$ cat src/rtl/tl_ca_merge_arb.sv
// ---------------------------------------------------------------------------
// tl_ca_merge_arb
//   Merges a TileLink master's A channel and C channel (ProbeAck / Release
//   traffic) onto one downstream A channel. Arbitration is burst-aware: once
//   the first beat of a multi-beat message is accepted, the grant stays on
//   that channel until its last beat. The merged beat sits in a single output
//   register (oreg). The D channel is passed straight through.
//
// Parameters
//   ARB_MODE      0: A fixed priority with C starvation guard, 1: round-robin
//   C_STARVE_MAX  A messages allowed while C waits before C is forced (1..15)
//   BUS_BYTES     bytes per beat
//   MAX_SIZE      largest legal log2 message size
//
// Ports
//   clk_i  clock
//   rst_i  synchronous active-high reset
//   in     upstream A, C and D channels (TL_BUS.Master)
//   out    downstream A and D channels   (TL_BUS.Slave)
// ---------------------------------------------------------------------------

package tl_pkg;
    parameter int MASK_WTH = 8;
    parameter int DATA_W   = 8 * MASK_WTH;
    parameter int ADDR_W   = 32;
    parameter int SRC_W    = 4;
    parameter int SINK_W   = 2;
    parameter int SIZE_W   = 4;

    typedef struct packed {
        logic [2:0]          opcode;
        logic [2:0]          param;
        logic [SIZE_W-1:0]   size;
        logic [SRC_W-1:0]    source;
        logic [ADDR_W-1:0]   address;
        logic [MASK_WTH-1:0] mask;
        logic [DATA_W-1:0]   data;
        logic                corrupt;
    } tl_a_t;

    typedef struct packed {
        logic [2:0]          opcode;
        logic [2:0]          param;
        logic [SIZE_W-1:0]   size;
        logic [SRC_W-1:0]    source;
        logic [ADDR_W-1:0]   address;
        logic [DATA_W-1:0]   data;
        logic                corrupt;
    } tl_c_t;

    typedef struct packed {
        logic [2:0]          opcode;
        logic [1:0]          param;
        logic [SIZE_W-1:0]   size;
        logic [SRC_W-1:0]    source;
        logic [SINK_W-1:0]   sink;
        logic                denied;
        logic [DATA_W-1:0]   data;
        logic                corrupt;
    } tl_d_t;
endpackage

interface TL_BUS;
    logic          a_valid;
    logic          a_ready;
    tl_pkg::tl_a_t a_bits;
    logic          c_valid;
    logic          c_ready;
    tl_pkg::tl_c_t c_bits;
    logic          d_valid;
    logic          d_ready;
    tl_pkg::tl_d_t d_bits;

    // Side facing the upstream master (the block receives A/C, returns D).
    modport Master (
        input  a_valid, a_bits, c_valid, c_bits, d_ready,
        output a_ready, c_ready, d_valid, d_bits
    );
    // Side facing the downstream slave (the block sends A, receives D).
    modport Slave (
        output a_valid, a_bits, d_ready,
        input  a_ready, d_valid, d_bits
    );
endinterface

module tl_ca_merge_arb #(
    parameter int ARB_MODE     = 0,
    parameter int C_STARVE_MAX = 4,
    parameter int BUS_BYTES    = tl_pkg::MASK_WTH,
    parameter int MAX_SIZE     = 6
) (
    input  logic  clk_i,
    input  logic  rst_i,
    TL_BUS.Master in,
    TL_BUS.Slave  out
);

    localparam int CNT_W    = $clog2((1 << MAX_SIZE) / BUS_BYTES) + 1;
    localparam int LG_BYTES = $clog2(BUS_BYTES);
    localparam logic [3:0] STARVE_MAX = 4'(C_STARVE_MAX);

    typedef enum logic [1:0] {
        ST_IDLE,
        ST_LOCK_A,
        ST_LOCK_C
    } state_e;

    state_e            state_q;
    logic [CNT_W-1:0]  cnt_q;
    logic [3:0]        starve_q;
    logic              ptr_q;          // preferred channel in RR mode: 0 = A, 1 = C
    logic              oreg_valid_q;
    tl_pkg::tl_a_t     oreg_q;

    logic              stage_ready;
    logic              pick_c;
    logic              gnt_a;
    logic              gnt_c;
    logic              acc_a;
    logic              acc_c;
    logic              done_a;
    logic              done_c;
    logic [CNT_W-1:0]  a_m1_d;
    logic [CNT_W-1:0]  c_m1_d;

    // Beats-minus-one of a message, from its first beat only.
    function automatic logic [CNT_W-1:0] beats_m1(input logic [tl_pkg::SIZE_W-1:0] size,
                                                 input logic data_op);
        int unsigned n;
        n = 32'd1;
        if (data_op && (int'(size) > LG_BYTES)) begin
            n = 32'd1 << (int'(size) - LG_BYTES);
        end
        return CNT_W'(n - 32'd1);
    endfunction

    // C beats carry no mask; a full-beat mask is substituted.
    function automatic tl_pkg::tl_a_t c_to_a(input tl_pkg::tl_c_t c);
        tl_pkg::tl_a_t a;
        a.opcode  = c.opcode;
        a.param   = c.param;
        a.size    = c.size;
        a.source  = c.source;
        a.address = c.address;
        a.mask    = '1;
        a.data    = c.data;
        a.corrupt = c.corrupt;
        return a;
    endfunction

    assign stage_ready = !oreg_valid_q || out.a_ready;

    // Data opcodes: A 0..3, C ProbeAckData (5) and ReleaseData (7).
    assign a_m1_d = beats_m1(in.a_bits.size, !in.a_bits.opcode[2]);
    assign c_m1_d = beats_m1(in.c_bits.size, in.c_bits.opcode[2] & in.c_bits.opcode[0]);

    assign pick_c = (ARB_MODE == 0) ? (starve_q == STARVE_MAX) : ptr_q;

    always_comb begin
        gnt_a = 1'b0;
        gnt_c = 1'b0;
        case (state_q)
            ST_LOCK_A: gnt_a = 1'b1;
            ST_LOCK_C: gnt_c = 1'b1;
            default: begin
                if (in.a_valid && in.c_valid) begin
                    gnt_a = !pick_c;
                    gnt_c = pick_c;
                end else if (in.a_valid) begin
                    gnt_a = 1'b1;
                end else if (in.c_valid) begin
                    gnt_c = 1'b1;
                end else begin
                    // Nothing pending: both may see ready; no accept can happen.
                    gnt_a = 1'b1;
                    gnt_c = 1'b1;
                end
            end
        endcase
    end

    assign in.a_ready = gnt_a && stage_ready;
    assign in.c_ready = gnt_c && stage_ready;

    assign acc_a = in.a_valid && in.a_ready;
    assign acc_c = in.c_valid && in.c_ready;

    assign done_a = acc_a && ((state_q == ST_IDLE) ? (a_m1_d == '0) : (cnt_q == '0));
    assign done_c = acc_c && ((state_q == ST_IDLE) ? (c_m1_d == '0) : (cnt_q == '0));

    always_ff @(posedge clk_i) begin
        if (rst_i) begin
            state_q      <= ST_IDLE;
            cnt_q        <= '0;
            starve_q     <= '0;
            ptr_q        <= 1'b0;
            oreg_valid_q <= 1'b0;
            oreg_q       <= '0;
        end else begin
            if (acc_a) begin
                oreg_valid_q <= 1'b1;
                oreg_q       <= in.a_bits;
            end else if (acc_c) begin
                oreg_valid_q <= 1'b1;
                oreg_q       <= c_to_a(in.c_bits);
            end else if (out.a_ready) begin
                oreg_valid_q <= 1'b0;
            end

            // The counter holds beats still to come after the current one.
            case (state_q)
                ST_LOCK_A: begin
                    if (acc_a) begin
                        if (cnt_q == '0) state_q <= ST_IDLE;
                        else             cnt_q   <= cnt_q - CNT_W'(1);
                    end
                end
                ST_LOCK_C: begin
                    if (acc_c) begin
                        if (cnt_q == '0) state_q <= ST_IDLE;
                        else             cnt_q   <= cnt_q - CNT_W'(1);
                    end
                end
                default: begin
                    if (acc_a && (a_m1_d != '0)) begin
                        state_q <= ST_LOCK_A;
                        cnt_q   <= a_m1_d - CNT_W'(1);
                    end else if (acc_c && (c_m1_d != '0)) begin
                        state_q <= ST_LOCK_C;
                        cnt_q   <= c_m1_d - CNT_W'(1);
                    end
                end
            endcase

            if (!in.c_valid || done_c) begin
                starve_q <= '0;
            end else if (done_a && (starve_q != STARVE_MAX)) begin
                starve_q <= starve_q + 4'd1;
            end

            if (done_a && !ptr_q) begin
                ptr_q <= 1'b1;
            end else if (done_c && ptr_q) begin
                ptr_q <= 1'b0;
            end
        end
    end

    assign out.a_valid = oreg_valid_q;
    assign out.a_bits  = oreg_q;

    assign in.d_valid  = out.d_valid;
    assign in.d_bits   = out.d_bits;
    assign out.d_ready = in.d_ready;

endmodule
$ cat src/flat_wrapper.sv
// flat-port wrapper written by rule: the top's interface ports become plain ports
module tl_ca_merge_arb_flat 
#(
    parameter int ARB_MODE     = 0,
    parameter int C_STARVE_MAX = 4,
    parameter int BUS_BYTES    = tl_pkg::MASK_WTH,
    parameter int MAX_SIZE     = 6
)
  (clk_i, rst_i, in_a_valid, in_a_bits, in_c_valid, in_c_bits, in_d_ready, in_a_ready, in_c_ready, in_d_valid, in_d_bits, out_a_valid, out_a_bits, out_d_ready, out_a_ready, out_d_valid, out_d_bits);
  TL_BUS in_i ();
  TL_BUS out_i ();
  input  logic clk_i;
  input  logic rst_i;
  input wire logic [$bits(in_i.a_valid)-1:0] in_a_valid;
  input wire logic [$bits(in_i.a_bits)-1:0] in_a_bits;
  input wire logic [$bits(in_i.c_valid)-1:0] in_c_valid;
  input wire logic [$bits(in_i.c_bits)-1:0] in_c_bits;
  input wire logic [$bits(in_i.d_ready)-1:0] in_d_ready;
  output wire logic [$bits(in_i.a_ready)-1:0] in_a_ready;
  output wire logic [$bits(in_i.c_ready)-1:0] in_c_ready;
  output wire logic [$bits(in_i.d_valid)-1:0] in_d_valid;
  output wire logic [$bits(in_i.d_bits)-1:0] in_d_bits;
  output wire logic [$bits(out_i.a_valid)-1:0] out_a_valid;
  output wire logic [$bits(out_i.a_bits)-1:0] out_a_bits;
  output wire logic [$bits(out_i.d_ready)-1:0] out_d_ready;
  input wire logic [$bits(out_i.a_ready)-1:0] out_a_ready;
  input wire logic [$bits(out_i.d_valid)-1:0] out_d_valid;
  input wire logic [$bits(out_i.d_bits)-1:0] out_d_bits;
  assign in_i.a_valid = in_a_valid;
  assign in_i.a_bits = in_a_bits;
  assign in_i.c_valid = in_c_valid;
  assign in_i.c_bits = in_c_bits;
  assign in_i.d_ready = in_d_ready;
  assign in_a_ready = in_i.a_ready;
  assign in_c_ready = in_i.c_ready;
  assign in_d_valid = in_i.d_valid;
  assign in_d_bits = in_i.d_bits;
  assign out_a_valid = out_i.a_valid;
  assign out_a_bits = out_i.a_bits;
  assign out_d_ready = out_i.d_ready;
  assign out_i.a_ready = out_a_ready;
  assign out_i.d_valid = out_d_valid;
  assign out_i.d_bits = out_d_bits;
  tl_ca_merge_arb #(.ARB_MODE(ARB_MODE), .C_STARVE_MAX(C_STARVE_MAX), .BUS_BYTES(BUS_BYTES), .MAX_SIZE(MAX_SIZE)) u_core (.clk_i(clk_i), .rst_i(rst_i), .in(in_i), .out(out_i));
endmodule
$ cat config.mk
export PLATFORM = asap7
export DESIGN_NAME = tl_ca_merge_arb_flat
export DESIGN_NICKNAME = d
export VERILOG_FILES = /design/src/rtl/tl_ca_merge_arb.sv /design/src/flat_wrapper.sv
export SDC_FILE = /design/constraint.sdc
export NUM_CORES = 1
export LEC_CHECK = 0
export ABC_AREA = 0
export ABC_CLOCK_PERIOD_IN_PS = 340
export CAP_MARGIN = 10
export CORE_ASPECT_RATIO = 1.5
export CORE_UTILIZATION = 40
export CORNER = TC
export CTS_CLUSTER_SIZE = 25
export DETAILED_ROUTE_END_ITERATION = 6
export DONT_BUFFER_PORTS = 1
export GPL_TIMING_DRIVEN = 0
export SLEW_MARGIN = 15
export SYNTH_ARGS = -nofsm -noshare
export SYNTH_HDL_FRONTEND = slang
export SYNTH_SLANG_ARGS = --single-unit
$ cat constraint.sdc
# times in ps, capacitances in fF
create_clock -name clk_i -period 340 [get_ports clk_i]
set_clock_uncertainty 5 [all_clocks]
set_input_delay 0 -clock clk_i [delete_from_list [all_inputs] [get_ports clk_i]]
set_output_delay 0 -clock clk_i [all_outputs]
set_load 3 [all_outputs]
### Word level (Yosys, flattened, before mapping)

Index checks and enable logic that the tools add are counted.

* add/sub/neg operators: 8
* $lt $le $gt $ge: 2
* equality and inequality tests: 6
* shift-type cells: 2
* muxes and demuxes: 28
* bitwise gates (word level): 1
* reductions and logical operators: 29

Operators by type and width (number)
* $mux 119: 2
* $shl 1x32->4 const A: 2
* $mux 4: 7
* $sub 4x1->4 const B: 5
* $logic_and 1x1->1: 12
* $logic_not 4->1: 3
* $reduce_bool 4->1: 3
* $mux 1: 10
* $mux 2: 5
* $sub 4x2->5 const B: 2
* $gt 4x2->1 const B: 2
* $pmux 4 s2: 1
* $add 4x1->4 const B: 1
* $eq 4x3->1 const B: 1
* $logic_not 1->1: 4
* $ne 2x1->1 const B: 2
* $ne 4x3->1 const B: 1
* $pmux 1 s2: 2
* $pmux 2 s2: 1
* $reduce_and 3->1: 1
* $reduce_bool 3->1: 1
* $eq 2x1->1 const B: 1
* $eq 2x2->1 const B: 1
* $logic_not 2->1: 1
* 4 further kinds: 5

* bits in registers: 130
* input bits: 318
* logic and storage cells: 88

### Depth between registers and ports, before layout

Gate-level depths: netlist of run 1.

* depth after elaboration: 9
* mapped depth: 9

### Least setup slack after synthesis of run 1

OpenSTA, ideal clock, no wires.

* path type: register -> register
* from: reg u_core.state_q[1]
* to: reg u_core.cnt_q[2]
* setup time: 17.8 ps
* arrival time: 293.1 ps
* required time: 317.2 ps
* setup slack: 24.1 ps
* cell stages (with the launch flop): 9
* buffers on the path: 1
* cell sequence: DFFHQNx1 -> INVx2 -> AO221x1 -> OR4x1 -> BUFx6f -> OA21x2 -> AO221x1 -> XNOR2x2 -> OA21x2

* cells in the longest elaborated chain, start to end: 7

RTL lines
* from (decl): RTL line tl_ca_merge_arb.sv:108 `state_e state_q;`
* from (signal assigned): RTL line tl_ca_merge_arb.sv:193 `state_q <= ST_IDLE;`
* from (signal assigned): RTL line tl_ca_merge_arb.sv:214 `if (cnt_q == '0) state_q <= ST_IDLE;`
* from (signal assigned): RTL line tl_ca_merge_arb.sv:220 `if (cnt_q == '0) state_q <= ST_IDLE;`
* $eq 2x2->1 or $eq 2x1->1 (tied branches): RTL line tl_ca_merge_arb.sv:162, tl_ca_merge_arb.sv:211
* $pmux 1 s2: RTL line tl_ca_merge_arb.sv:162 `case (state_q)`
* $logic_and 1x1->1 (on tied branches): RTL line tl_ca_merge_arb.sv:182, tl_ca_merge_arb.sv:183
* $logic_and 1x1->1 (on tied branches): RTL line tl_ca_merge_arb.sv:185, tl_ca_merge_arb.sv:186
* $logic_and 1x1->1 (on tied branches): RTL line tl_ca_merge_arb.sv:225, tl_ca_merge_arb.sv:228
* $mux 4 or $reduce_bool 4->1 (tied branches)
* $pmux 4 s2 or $reduce_and 3->1 (tied branches)
* to (signal assigned): RTL line tl_ca_merge_arb.sv:215 `else cnt_q <= cnt_q - CNT_W'(1);`
* to (signal assigned): RTL line tl_ca_merge_arb.sv:227 `cnt_q <= a_m1_d - CNT_W'(1);`
* to (signal assigned): RTL line tl_ca_merge_arb.sv:230 `cnt_q <= c_m1_d - CNT_W'(1);`
* to (decl): RTL line tl_ca_merge_arb.sv:109 `logic [CNT_W-1:0] cnt_q;`

Parallel ways exist; a longest one is shown, timed or not.
A chain may end at the register's enable or synchronous reset.

### Worst setup path after layout of run 1

* from: reg u_core.oreg_valid_q (netlist: u_core.out.a_valid)
* to: reg u_core.oreg_q, in the netlist u_core.out.a_bits[11]

* cells in the longest elaborated chain, start to end: 5

RTL lines
* from (decl): RTL line tl_ca_merge_arb.sv:112 `logic oreg_valid_q;`
* from (signal assigned): RTL line tl_ca_merge_arb.sv:197 `oreg_valid_q <= 1'b0;`
* from (signal assigned): RTL line tl_ca_merge_arb.sv:201 `oreg_valid_q <= 1'b1;`
* from (signal assigned): RTL line tl_ca_merge_arb.sv:204 `oreg_valid_q <= 1'b1;`
* $logic_not 1->1 (*): RTL line tl_ca_merge_arb.sv:151 `assign stage_ready = !oreg_valid_q || out.a_ready;`
* $logic_or 1x1->1 (*): RTL line tl_ca_merge_arb.sv:151
* $logic_and 1x1->1 (on tied branches): RTL line tl_ca_merge_arb.sv:182, tl_ca_merge_arb.sv:183
* $logic_and 1x1->1 (on tied branches): RTL line tl_ca_merge_arb.sv:185, tl_ca_merge_arb.sv:186
* $mux 119 or $reduce_bool 2->1 (tied branches)
* to (signal assigned): RTL line tl_ca_merge_arb.sv:202 `oreg_q <= in.a_bits;`
* to (signal assigned): RTL line tl_ca_merge_arb.sv:205 `oreg_q <= c_to_a(in.c_bits);`
* to (decl): RTL line tl_ca_merge_arb.sv:113 `tl_pkg::tl_a_t oreg_q;`

Every way passes the cells marked *; elsewhere a longest branch is shown, timed or not.

==> results of run 1 <==
## what timing repair did
action	CTS	global route
hold endpoints to repair	130	121
pin swaps	0	0
gates cloned	0	0
hold buffers	232	278
resized for setup	11	4
endpoints found under the setup margin	94	70
## metal layers
| metal | share of wire | routed length, µm | up-vias |
|---|---|---|---|
| M2 | 0.31 | 1190 | 5555 |
| M4 | 0.14 | 552 | 299 |
| M7 | 0 | 0 | - |
| M1 | - | - | 4136 |
| M6 | 0 | 0 | 0 |
| M3 | 0.48 | 1860 | 1067 |
| M5 | 0.077 | 300 | 2 |
## through the flow
stage                     power [W]  setup WS [ps]  hold slack (ps)  TNS [ps]
final                       0.00159           8.09            -35.4         0
after global placement      0.00102          -6.60             14.5     -47.6
after CTS                   0.00153           5.23            -62.4         0
after floorplan            0.000970           24.1             14.0         0
after global routing        0.00164          -1.90            -42.2     -6.84
after detailed placement    0.00102          -7.06             14.6     -85.3
## worst max-delay path, cell delays in order (launching register included)
cell,delay (ps)
DFFHQNx1,62
OR2x2,32
OA211x2,40
OAI21x1,10
BUFx3,33
BUFx6f,31
BUFx4f,31
NAND2x1,12
AO21x1,23
OA211x2,36
## state kept, by name (all words and copies together) (netlist names)
| register | flops |
|---|---|
| u_core.starve_q | 4 |
| u_core.out.a_valid | 1 |
| u_core.out.a_bits | 119 |
| u_core.state_q | 2 |
| u_core.cnt_q | 4 |
## cells in the final DEF (no fill, tap or decap), types with 8 or more instances in the layout
cell and instances:
AO221x1 12, AND2x2 20, DFFHQNx1 129, NOR2x1 8, NAND2x1 119, OA21x2 16, INVx1 149, BUFx2 646
OA211x2 117, BUFx10 18, OR2x2 110, AO21x1 110, BUFx4f 11
## worst paths after layout
path | from | depth (start not counted) | endpoint | slack (ps)
worst max-delay path | u_core.out.a_valid$_SDFFE_PP0P_ | 9 | u_core.out.a_bits[11]$_SDFFE_PP0P_ | 8
worst min-delay path | in_c_bits[110] | 3 | u_core.out.a_bits[118]$_SDFFE_PP0P_ | -35
worst max register to register | u_core.out.a_valid$_SDFFE_PP0P_ | 9 | u_core.out.a_bits[11]$_SDFFE_PP0P_ | 8
worst min register to register | u_core.out.a_bits[71]$_SDFFE_PP0P_ | 2 | u_core.out.a_bits[71]$_SDFFE_PP0P_ | 65
## layout make-up
class,instances,area [µm²]
inverter,151,6.63
fill,1215,113
clock inverter,2,0.146
multi-input combinational,547,53.5
timing repair buffer,510,37.2
clock buffer,27,4.90
tap,148,4.32
buffer,148,11.4
sequential,130,37.9
## power breakdown
| part | total, W | switching (W) | internal (W) |
|---|---|---|---|
| Combinational | 0.000548 | 0.000273 | 0.000275 |
| Clock | 0.000472 | 0.000181 | 0.000291 |
| Sequential | 0.000572 | 0.0000399 | 0.000532 |
| Total | 0.00159 | 0.000494 | 0.00110 |
## logic make-up after synthesis
logic type / share of synthesized area
simple gates: 0.221
xor+xnor: 0.00749
flops: 0.348
buf+inv: 0.162
compound gates: 0.260
fa+ha+maj: 0.00241
==> summary.md, run 1 <==
| Metric | Value |
|---|---|
| Outcome | `complete, but fails checks` |
| Failing checks | `negative hold slack` |
| First-pass GRT wire length | `5.14 mm` |
| Vias in the first global route | `9,612` |
| Fin area | `156 µm²` |
| Fin util | `0.581` |
| Final critical-path required period | `332 ps` |
| DIE HEIGHT | `22.2 µm` |
| Ant diodes | `0` |
| Area Overhead vs Synth | `43.0%` |
| Pwr Density | `10,200 nW/µm²` |
| CTS root buf | `BUFx4` |
| Layout Cells excl Fill | `1,663` |
| Via/cell ratio | `6.65` |
| Share of layout cells above drive strength 1 | `0.634` |
| I/O pins | `523` |
| Setup violators final | `0` |
| WL/cell | `2.35 µm` |
| Critical path type | `reg -> reg` |
| Core area | `269 µm²` |
| Crit path arrival time | `405 ps` |
| # Post-CTS Setup Buffers | `0` |
| IO buf count | `0` |
| Synthesized Nets | `1,294` |
| Post-synthesis sequential area ratio | `0.348` |
| Number of max-cap violations | `0` |
| Cts bufs inserted | `17` |
| Routed Antenna Nets | `0` |
| Die Wd | `15.5 µm` |
| Count of cell types in the netlist | `32` |
| Starting Density | `0.406` |
| Yosys reg bits | `130` |
| P_leak | `138 nW` |
| Dpl cells | `1,124` |
| Final Cycle Share | `0.976` |
| Slew of the pin with the lowest slew margin | `98.5 ps` |
| Global route hottest layer | `M3` |
| Grt M3 use | `0.240` |
| CTS H-Tree Depth | `4` |
| Drt pass-1 iters | `4` |
| Prevailing post-synth register cell | `DFFHQNx1` |
| Synth async-reset ratio | `0` |
| # clock sinks | `130` |
| Top cells by area, synth | `DFFHQNx1 (35%), OA211x2 (13%), NAND2x1 (9.5%), BUFx2 (9.2%), AO21x1 (8.8%)` |
| Iter 0 DRT Violations | `179` |
| Syn_area_per_cell | `0.112 µm²` |
| Max clock buf depth | `2` |
| GRT Resource Usage Total | `0.121` |
| Via count of the routed design | `11,059` |
| Fin. Hold Viols | `111` |
| Min-delay worst type | `in -> reg` |
| Clock latency at the later pin of the worst-skew pair | `86 ps` |
| Peak VDD IR | `0.00355 V` |
| Grt ovf | `0` |
| Drt drc | `0` |
| FP Rows | `74` |
| Top-area cell type share of the netlist area | `0.348` |
| M2 global-route usage | `0.222` |
| Final nets | `1,823` |
| Req. time, crit path | `413 ps` |
| Worst hold margin | `-35.4 ps` |
| Most frequent cells after synthesis | `INVx1 (149), BUFx2 (138), DFFHQNx1 (130)` |
| Synthesized netlist cell count | `976` |
| Synth area leader | `DFFHQNx1` |
| Placement Cell Area | `113 µm²` |
| F_max | `3010 MHz` |
| Worst-path maximum fanout | `10` |
| Ys Warns | `1` |
| M4 usage | `0.0652` |
| Drt total wl | `3.90 mm` |
| Placed wire-length estimate | `2.70 mm` |
| Synth Cell Area | `109 µm²` |
| Setup crit end kind | `flip-flop` |
| Routability cong. | `0.571` |
| CP Launch Type | `flip-flop` |
| Largest net degree at the start of global routing | `17` |
| RSZ-0062 raised after global routing | `true` |
| Die area | `344 µm²` |
| Top-count cell post-synth | `INVx1` |
| Slew Viols, Final | `0` |
| Clock transition at the registers of the reported paths | `15 ps` |
| Slew HR | `0.692` |
| CTS tree | `done` |
(Power assumes the default switching activity.)
==> run 2, diff against run 1 <==
ABC_CLOCK_PERIOD_IN_PS = 305   (was 340)
CTS_CLUSTER_DIAMETER = 50   (was not set)
CTS_CLUSTER_SIZE = 20   (was 25)
clock period = 305 ps   (was 340 ps; I/O delays follow)
==> run 2 against run 1 <==
Against the previous run: the run ends with negative hold slack, negative setup slack unresolved; combinational power increased by 16%; clock-buffer cell count increased by 2; flip-flop and latch count unchanged; sequential share of layout area decreased by 0.57 points; hold slack got worse by 1.3 ps; global-route usage increased by 0.12 points; fmax increased by 5.4%; wire length increased by 1.8%; clock power increased by 24%; power increased by 17%; final cell count increased by 1.2%; largest cell class unchanged.
==> summary.md, run 2 (synthesis gave the netlist of run 1 again) <==
| Metric | Value |
|---|---|
| FP Rows | `74 (unchanged)` |
| Slew HR | `0.680 (-0.0125)` |
| Routed Antenna Nets | `0 (unchanged)` |
| Area Overhead vs Synth | `46.4%` |
| Worst hold margin | `-36.7 ps (-1.29 ps)` |
| Sum of negative setup slack | `-125 ps (-125 ps)` |
| Clock transition at the registers of the reported paths | `16 ps (about the same)` |
| Clock share of power | `0.316 (+0.020)` |
| Req. time, crit path | `371 ps (-42 ps)` |
| CTS H-Tree Depth | `4 (unchanged)` |
| Global route hottest layer | `M3` |
| Number of max-cap violations | `0 (unchanged)` |
| Via count of the routed design | `11,162 (+0.93%)` |
| Die area | `344 µm² (unchanged)` |
| Grt M3 use | `0.248 (+0.00747)` |
| Fin. Hold Viols | `111 (unchanged)` |
| RSZ-0062 raised after global routing | `true` |
| CP Launch Type | `flip-flop` |
| Routability cong. | `0.572 (about the same)` |
| Drt total wl | `3.97 mm (+1.8%)` |
| CTS tree | `done` |
| Critical path type | `reg -> reg` |
| DIE HEIGHT | `22.2 µm (unchanged)` |
| Final nets | `1,840 (+0.93%)` |
| Placed wire-length estimate | `2.67 mm (-0.79%)` |
| Max clock buf depth | `2 (unchanged)` |
| Starting Density | `0.406 (unchanged)` |
| Ant diodes | `0 (unchanged)` |
| Dpl ws | `-33.5 ps (-26.5 ps)` |
| Final critical-path required period | `315 ps (-16.9 ps)` |
| Grt ovf | `0 (unchanged)` |
| Register share of total power | `0.343 (-0.016)` |
| Min-delay worst type | `in -> reg` |
| Comb pwr share | `0.341 (-0.003)` |
| Sw Pwr | `0.000568 W (+15%)` |
| Clock latency at the later pin of the worst-skew pair | `86 ps (about the same)` |
| WL/cell | `2.36 µm (+0.58%)` |
| Outcome | `complete, but fails checks` |
| Slew of the pin with the lowest slew margin | `102 ps (+4.01 ps)` |
| Worst-path maximum fanout | `10 (unchanged)` |
| Vias in the first global route | `9,720 (+1.1%)` |
| Crit path launch | `u_core.out.a_valid$_SDFFE_PP0P_` |
| Internal Pwr Total | `0.00129 W (+18%)` |
| Setup violators final | `49 (+49)` |
| Peak VDD IR | `0.00459 V (+29%)` |
| Reg2reg start | `u_core.out.a_valid$_SDFFE_PP0P_` |
| P_leak | `143 nW (+3.9%)` |
| Core area | `269 µm² (unchanged)` |
| Drt drc | `0 (unchanged)` |
| First-pass GRT wire length | `5.21 mm (+1.4%)` |
| Final Cycle Share | `1.03 (+0.0567)` |
| Slowest cell on crit path | `DFFHQNx1` |
| Slowest Stage Delay on Critical Path | `60 ps (-2 ps)` |
| Worst setup margin | `-10.0 ps (-18.1 ps)` |
| I/O pins | `523 (unchanged)` |
| # clock sinks | `130 (unchanged)` |
| Most frequent cells in the layout | `BUFx2 (627), INVx1 (149), DFFHQNx1 (129)` |
| Die Wd | `15.5 µm (unchanged)` |
| F_max | `3170 MHz (+5.4%)` |
| Hold path start | `in_c_bits[108]` |
| Final Total Pwr | `0.00186 W (+17%)` |
| Crit path arrival time | `381 ps (-23 ps)` |
| Most common cell after layout, fill and taps aside | `BUFx2` |
| Cts bufs inserted | `17 (unchanged)` |
| Largest net degree at the start of global routing | `17 (unchanged)` |
| Switching share of power | `0.305 (-0.00502)` |
| Drt pass-1 iters | `4 (unchanged)` |
| Worst path cell trace | `OR2x2 -> OA211x2 -> OAI21x1 -> BUFx6f -> BUFx6f -> AOI21x1 -> OA211x2 -> OAI22x1 -> AND2x2` |
| Iter 0 DRT Violations | `164 (-8.4%)` |
| Share of layout cells above drive strength 1 | `0.640 (+0.00608)` |
| Crit path buf inv count | `2 (-1)` |
| M4 usage | `0.0590 (-0.00622)` |
| Slew Viols, Final | `0 (unchanged)` |
| Failing checks | `negative hold slack, negative setup slack` |
| Setup crit end kind | `flip-flop` |
| Fill cells | `1,250 (+2.9%)` |
| CTS root buf | `BUFx4` |
| Layout Cells excl Fill | `1,683 (+1.2%)` |
| M2 global-route usage | `0.232 (+0.0106)` |
| Crit path max-delay family | `compound AO/OA/AOI/OAI gates` |
| Pwr Density | `11,600 nW/µm² (+14%)` |
| Via/cell ratio | `6.63 (-0.27%)` |
| GRT Resource Usage Total | `0.122 (+0.00124)` |
| Max FFs per register | `119 (unchanged)` |
| IO buf count | `0 (unchanged)` |
| Dpl cells | `1,124 (unchanged)` |
-- run 2: cell types whose count changed in the layout (fill, tap and decap cells not counted) --
cell / delta
BUFx3: +22
BUFx2: -19
BUFx6f: +10
BUFx10: +4
BUFx12f: +3
BUFx4f: -1
INVx5: +1
NOR3x1: -1
NOR3x2: +1
OR3x1: -1
OR3x2: +1
-- run 2: power groups by stage --
stage / sequential, W / combinational [W] / clock (W)
2_1_floorplan: 0.000646 / 0.000437 / 0
3_3_place_gp: 0.000651 / 0.000486 / 0
3_5_place_dp: 0.000651 / 0.000486 / 0
4_1_cts: 0.000637 / 0.000558 / 0.000595
5_1_grt: 0.000640 / 0.000659 / 0.000610
6_report: 0.000638 / 0.000634 / 0.000587
-- run 2: repair_timing --
| item | 4_1_cts | 5_1_grt |
|---|---|---|
| setup buffers | 9 | 0 |
| endpoints found under the setup margin | 124 | 124 |
| hold endpoints to repair | 129 | 121 |
| hold buffers | 235 | 281 |
| resized for setup | 44 | 18 |
| pin swaps | 7 | 0 |
| gates cloned | 1 | 1 |
-- run 2: per-layer routing --
layer	wire length (µm)	up-vias
M1	-	4171
M2	1220	5577
M3	1900	1133
M4	577	279
M5	274	2
M6	0	0
M7	0	-
-- run 2: final cells by class --
class	count	area, µm²	area share
multi-input cells	547	53.6	0.336
repair buffers	527	38.7	0.242
flip-flops and latches	130	37.9	0.237
plain buffers	148	12.7	0.0795
inverters	151	6.63	0.0415
clock buffers	29	5.57	0.0349
well taps	148	4.32	0.0270
clock inverters	3	0.248	0.00155
-- run 2: stage by stage --
| step | instance area, µm² | utilization |
|---|---|---|
| 2_1_floorplan | 109 | - |
| 3_3_place_gp | 114 | 0.423 |
| 3_5_place_dp | 114 | 0.423 |
| 4_1_cts | 138 | 0.515 |
| 5_1_grt | 160 | 0.594 |
| 6_report | 160 | 0.594 |
-- run 2: path summary, 6_finish.rpt --
kind | slack (ps) | depth (start not counted) | endpoint
worst min-delay path | -37 | 3 | u_core.out.a_bits[116]$_SDFFE_PP0P_
worst min register to register | 65 | 2 | u_core.out.a_bits[69]$_SDFFE_PP0P_
worst max register to register | -10 | 9 | u_core.state_q[0]$_SDFFE_PP0P_
worst max-delay path | -10 | 9 | u_core.state_q[0]$_SDFFE_PP0P_
-- run 2: worst min-delay path, stage by stage --
cell     delay, ps
BUFx2           15
OA211x2         30
OA21x2          23
==> run 3, diff against run 2 <==
CTS_BUF_LIST = BUFx8_ASAP7_75t_R   (was not set)
==> run 3 against run 2 <==
Against the previous run: the run still ends with negative hold slack, negative setup slack unresolved; first-iteration DRC count increased by 24%; global-route usage is 0.083 points lower; non-clock buffer count shrank 1; die area did not move; setup slack improved by 2.6 ps; via count is 0.56% lower.
==> summary.md, run 3 (synthesis gave the netlist of run 1 again) <==
| Metric | Value |
|---|---|
| Outcome | `complete, but fails checks` |
| Failing checks | `negative hold slack, negative setup slack` |
| Grt ovf | `0 (unchanged)` |
| Slowest Stage Delay on Critical Path | `60 ps (about the same)` |
| Largest net degree at the start of global routing | `17 (unchanged)` |
| Via count of the routed design | `11,099 (-0.56%)` |
| Dpl cells | `1,124 (unchanged)` |
| Internal Pwr Total | `0.00116 W (-10%)` |
| Most frequent cells in the layout | `BUFx2 (627), INVx1 (150), DFFHQNx1 (129)` |
| CP Launch Type | `flip-flop` |
| Dpl ws | `-33.5 ps (unchanged)` |
| DIE HEIGHT | `22.2 µm (unchanged)` |
| Drt drc | `0 (unchanged)` |
| FP Rows | `74 (unchanged)` |
| DRT M2 WL | `1.25 mm (+2.6%)` |
| Drt total wl | `3.92 mm (-1.3%)` |
| Slowest cell on crit path | `DFFHQNx1` |
| Reg2reg start | `u_core.out.a_valid$_SDFFE_PP0P_` |
| CTS tree | `done` |
| Clock latency at the later pin of the worst-skew pair | `64 ps (-22 ps)` |
| F_max | `3200 MHz (+0.85%)` |
| Worst-path maximum fanout | `10 (unchanged)` |
| Iter 0 DRT Violations | `203 (+24%)` |
| Crit path arrival time | `358 ps (-24 ps)` |
| Setup violators final | `53 (+8.2%)` |
| Pwr Density | `10,800 nW/µm² (-6.9%)` |
| Fin. Hold Viols | `65 (-41%)` |
| Cts bufs inserted | `17 (unchanged)` |
| Slew of the pin with the lowest slew margin | `100 ps (-2.19 ps)` |
| Setup crit end | `u_core.state_q[0]$_SDFFE_PP0P_` |
| Final Total Pwr | `0.00171 W (-7.8%)` |
| Routed Antenna Nets | `0 (unchanged)` |
| Clock transition at the registers of the reported paths | `17 ps (about the same)` |
| Register share of total power | `0.372 (+0.029)` |
| Slew Viols, Final | `0 (unchanged)` |
| P_leak | `140 nW (-2.0%)` |
| Worst path cell trace | `OR2x2 -> OA211x2 -> OAI21x1 -> BUFx6f -> BUFx6f -> AOI21x1 -> OA211x2 -> OAI22x1 -> AND2x2` |
| IO buf count | `0 (unchanged)` |
| Req. time, crit path | `350 ps (-21 ps)` |
| Slew HR | `0.687 (+0.00685)` |
| Setup crit end kind | `flip-flop` |
| RSZ-0062 raised after global routing | `true` |
| Max clock buf depth | `2 (unchanged)` |
| Peak VDD IR | `0.00323 V (-30%)` |
| Die Wd | `15.5 µm (unchanged)` |
| Vias in the first global route | `9,691 (-0.30%)` |
| Crit path max-delay family | `compound AO/OA/AOI/OAI gates` |
| Most common cell after layout, fill and taps aside | `BUFx2` |
| Area Overhead vs Synth | `45.0%` |
| Die area | `344 µm² (unchanged)` |
| Critical path depth | `9 (unchanged)` |
| Number of max-cap violations | `0 (unchanged)` |
| Final critical-path required period | `312 ps (-2.65 ps)` |
| Layout Cells excl Fill | `1,682 (-0.059%)` |
| Clock share of power | `0.259 (-0.057)` |
| Crit path buf inv count | `2 (unchanged)` |
| Placed wire-length estimate | `2.67 mm (unchanged)` |
| Switching share of power | `0.324 (+0.0185)` |
| Ant diodes | `0 (unchanged)` |
| I/O pins | `523 (unchanged)` |
| Register area | `37.9 µm² (unchanged)` |
| CTS H-Tree Depth | `4 (unchanged)` |
| Routability cong. | `0.572 (unchanged)` |
| Comb pwr share | `0.369 (+0.028)` |
| Core area | `269 µm² (unchanged)` |
| Critical path type | `reg -> reg` |
| Final Cycle Share | `1.02 (-0.00868)` |
| Drt pass-1 iters | `4 (unchanged)` |
| # clock sinks | `130 (unchanged)` |
| Sw Pwr | `0.000555 W (-2.2%)` |
| R2R Setup Slk | `-7 ps (+3 ps)` |
| CTS root buf | `BUFx8` |
| Min-delay worst type | `in -> reg` |
| Worst R2R Path Depth | `9 (unchanged)` |
| Final nets | `1,839 (-0.054%)` |
| Worst setup margin | `-7.38 ps (+2.65 ps)` |
| Share of layout cells above drive strength 1 | `0.638 (-0.00154)` |
| M4 wire length | `506 µm (-12%)` |
| First-pass GRT wire length | `5.17 mm (-0.63%)` |
| Wire length on M3 | `1.88 mm (-1.1%)` |
| Worst hold margin | `-15.2 ps (+21.4 ps)` |
| GRT Resource Usage Total | `0.121 (-0.000829)` |
| Fill cells | `1,240 (-0.80%)` |
| Footprint of the multi-input gates | `53.5 µm² (-0.24%)` |
| Via/cell ratio | `6.60 (-0.51%)` |
| Starting Density | `0.406 (unchanged)` |
| Max FFs per register | `119 (unchanged)` |
| Placement Cell Area | `114 µm² (unchanged)` |
| Fin area | `158 µm² (-0.98%)` |
| Crit path launch | `u_core.out.a_valid$_SDFFE_PP0P_` |
| R2R Path End | `u_core.state_q[0]$_SDFFE_PP0P_` |
| WL/cell | `2.33 µm (-1.3%)` |
run 3: changes by cell type in the layout (fill, tap and decap cells not counted), moves of 2 or more:
cell / previous run / this run
INVx2: 2 / 8
BUFx8: 0 / 21
BUFx4f: 10 / 3
BUFx3: 27 / 25
BUFx10: 22 / 0
BUFx6f: 13 / 16
run 3: worst min-delay path by stage:
stage / endpoint / cells after the start / from / slack, ps
after global placement: u_core.out.a_bits[100]$_SDFFE_PP0P_ / 1 / in_a_bits[100] / 14
after global routing: u_core.out.a_bits[111]$_SDFFE_PP0P_ / 3 / in_c_bits[103] / -20
after floorplan: in_d_bits[0] / 1 / out_d_bits[0] / 14
final: u_core.out.a_bits[111]$_SDFFE_PP0P_ / 3 / in_c_bits[103] / -15
after CTS: u_core.out.a_bits[16]$_SDFFE_PP0P_ / 2 / in_a_bits[16] / -40
after detailed placement: in_d_bits[42] / 1 / out_d_bits[42] / 15
run 3: worst reg2reg max path: cells and delay by family, from the launching register on:
family                 cells  stage delay [ps]
AND/OR/NAND/NOR            2               52
flip-flops                 1               60
AO/OA/AOI/OAI              5              121
buffers and inverters      2               60
run 3: what timing repair did:
| item | in CTS | in global routing |
|---|---|---|
| resized for setup | 39 | 23 |
| pin swaps | 7 | 3 |
| endpoints found under the hold margin | 125 | 120 |
| hold buffers | 235 | 281 |
| setup buffers | 8 | 1 |
| gates cloned | 1 | 0 |
| endpoints found under the setup margin | 124 | 125 |
run 3: layout make-up:
class	instances	area share
tap	148	0.0273
clock buffer	21	0.0232
inverter	151	0.0420
sequential	130	0.240
clock inverter	11	0.00461
buffer	148	0.0811
timing repair buffer	526	0.244
multi-input combinational	547	0.338
run 3: stage by stage:
step                utilization  setup TNS, ps
floorplan                     -          -19.2
global placement          0.423          -3430
detailed placement        0.423          -3369
CTS                       0.509           -109
global route              0.589          -1061
finish                    0.589           -127
run 3: power groups by stage:
stage               Combinational, W  Sequential (W)  Clock, W
finish                      0.000632        0.000637  0.000445
global route                0.000657        0.000640  0.000465
CTS                         0.000556        0.000636  0.000451
detailed placement          0.000486        0.000651         0
global placement            0.000486        0.000651         0
floorplan                   0.000437        0.000646         0
run 3: routing by layer:
metal / track usage / up-vias
M1: - / 4171
M2: 0.230 / 5616
M3: 0.244 / 1032
M4: 0.0604 / 276
M5: 0.0596 / 2
M6: 0 / 2
M7: 0 / -
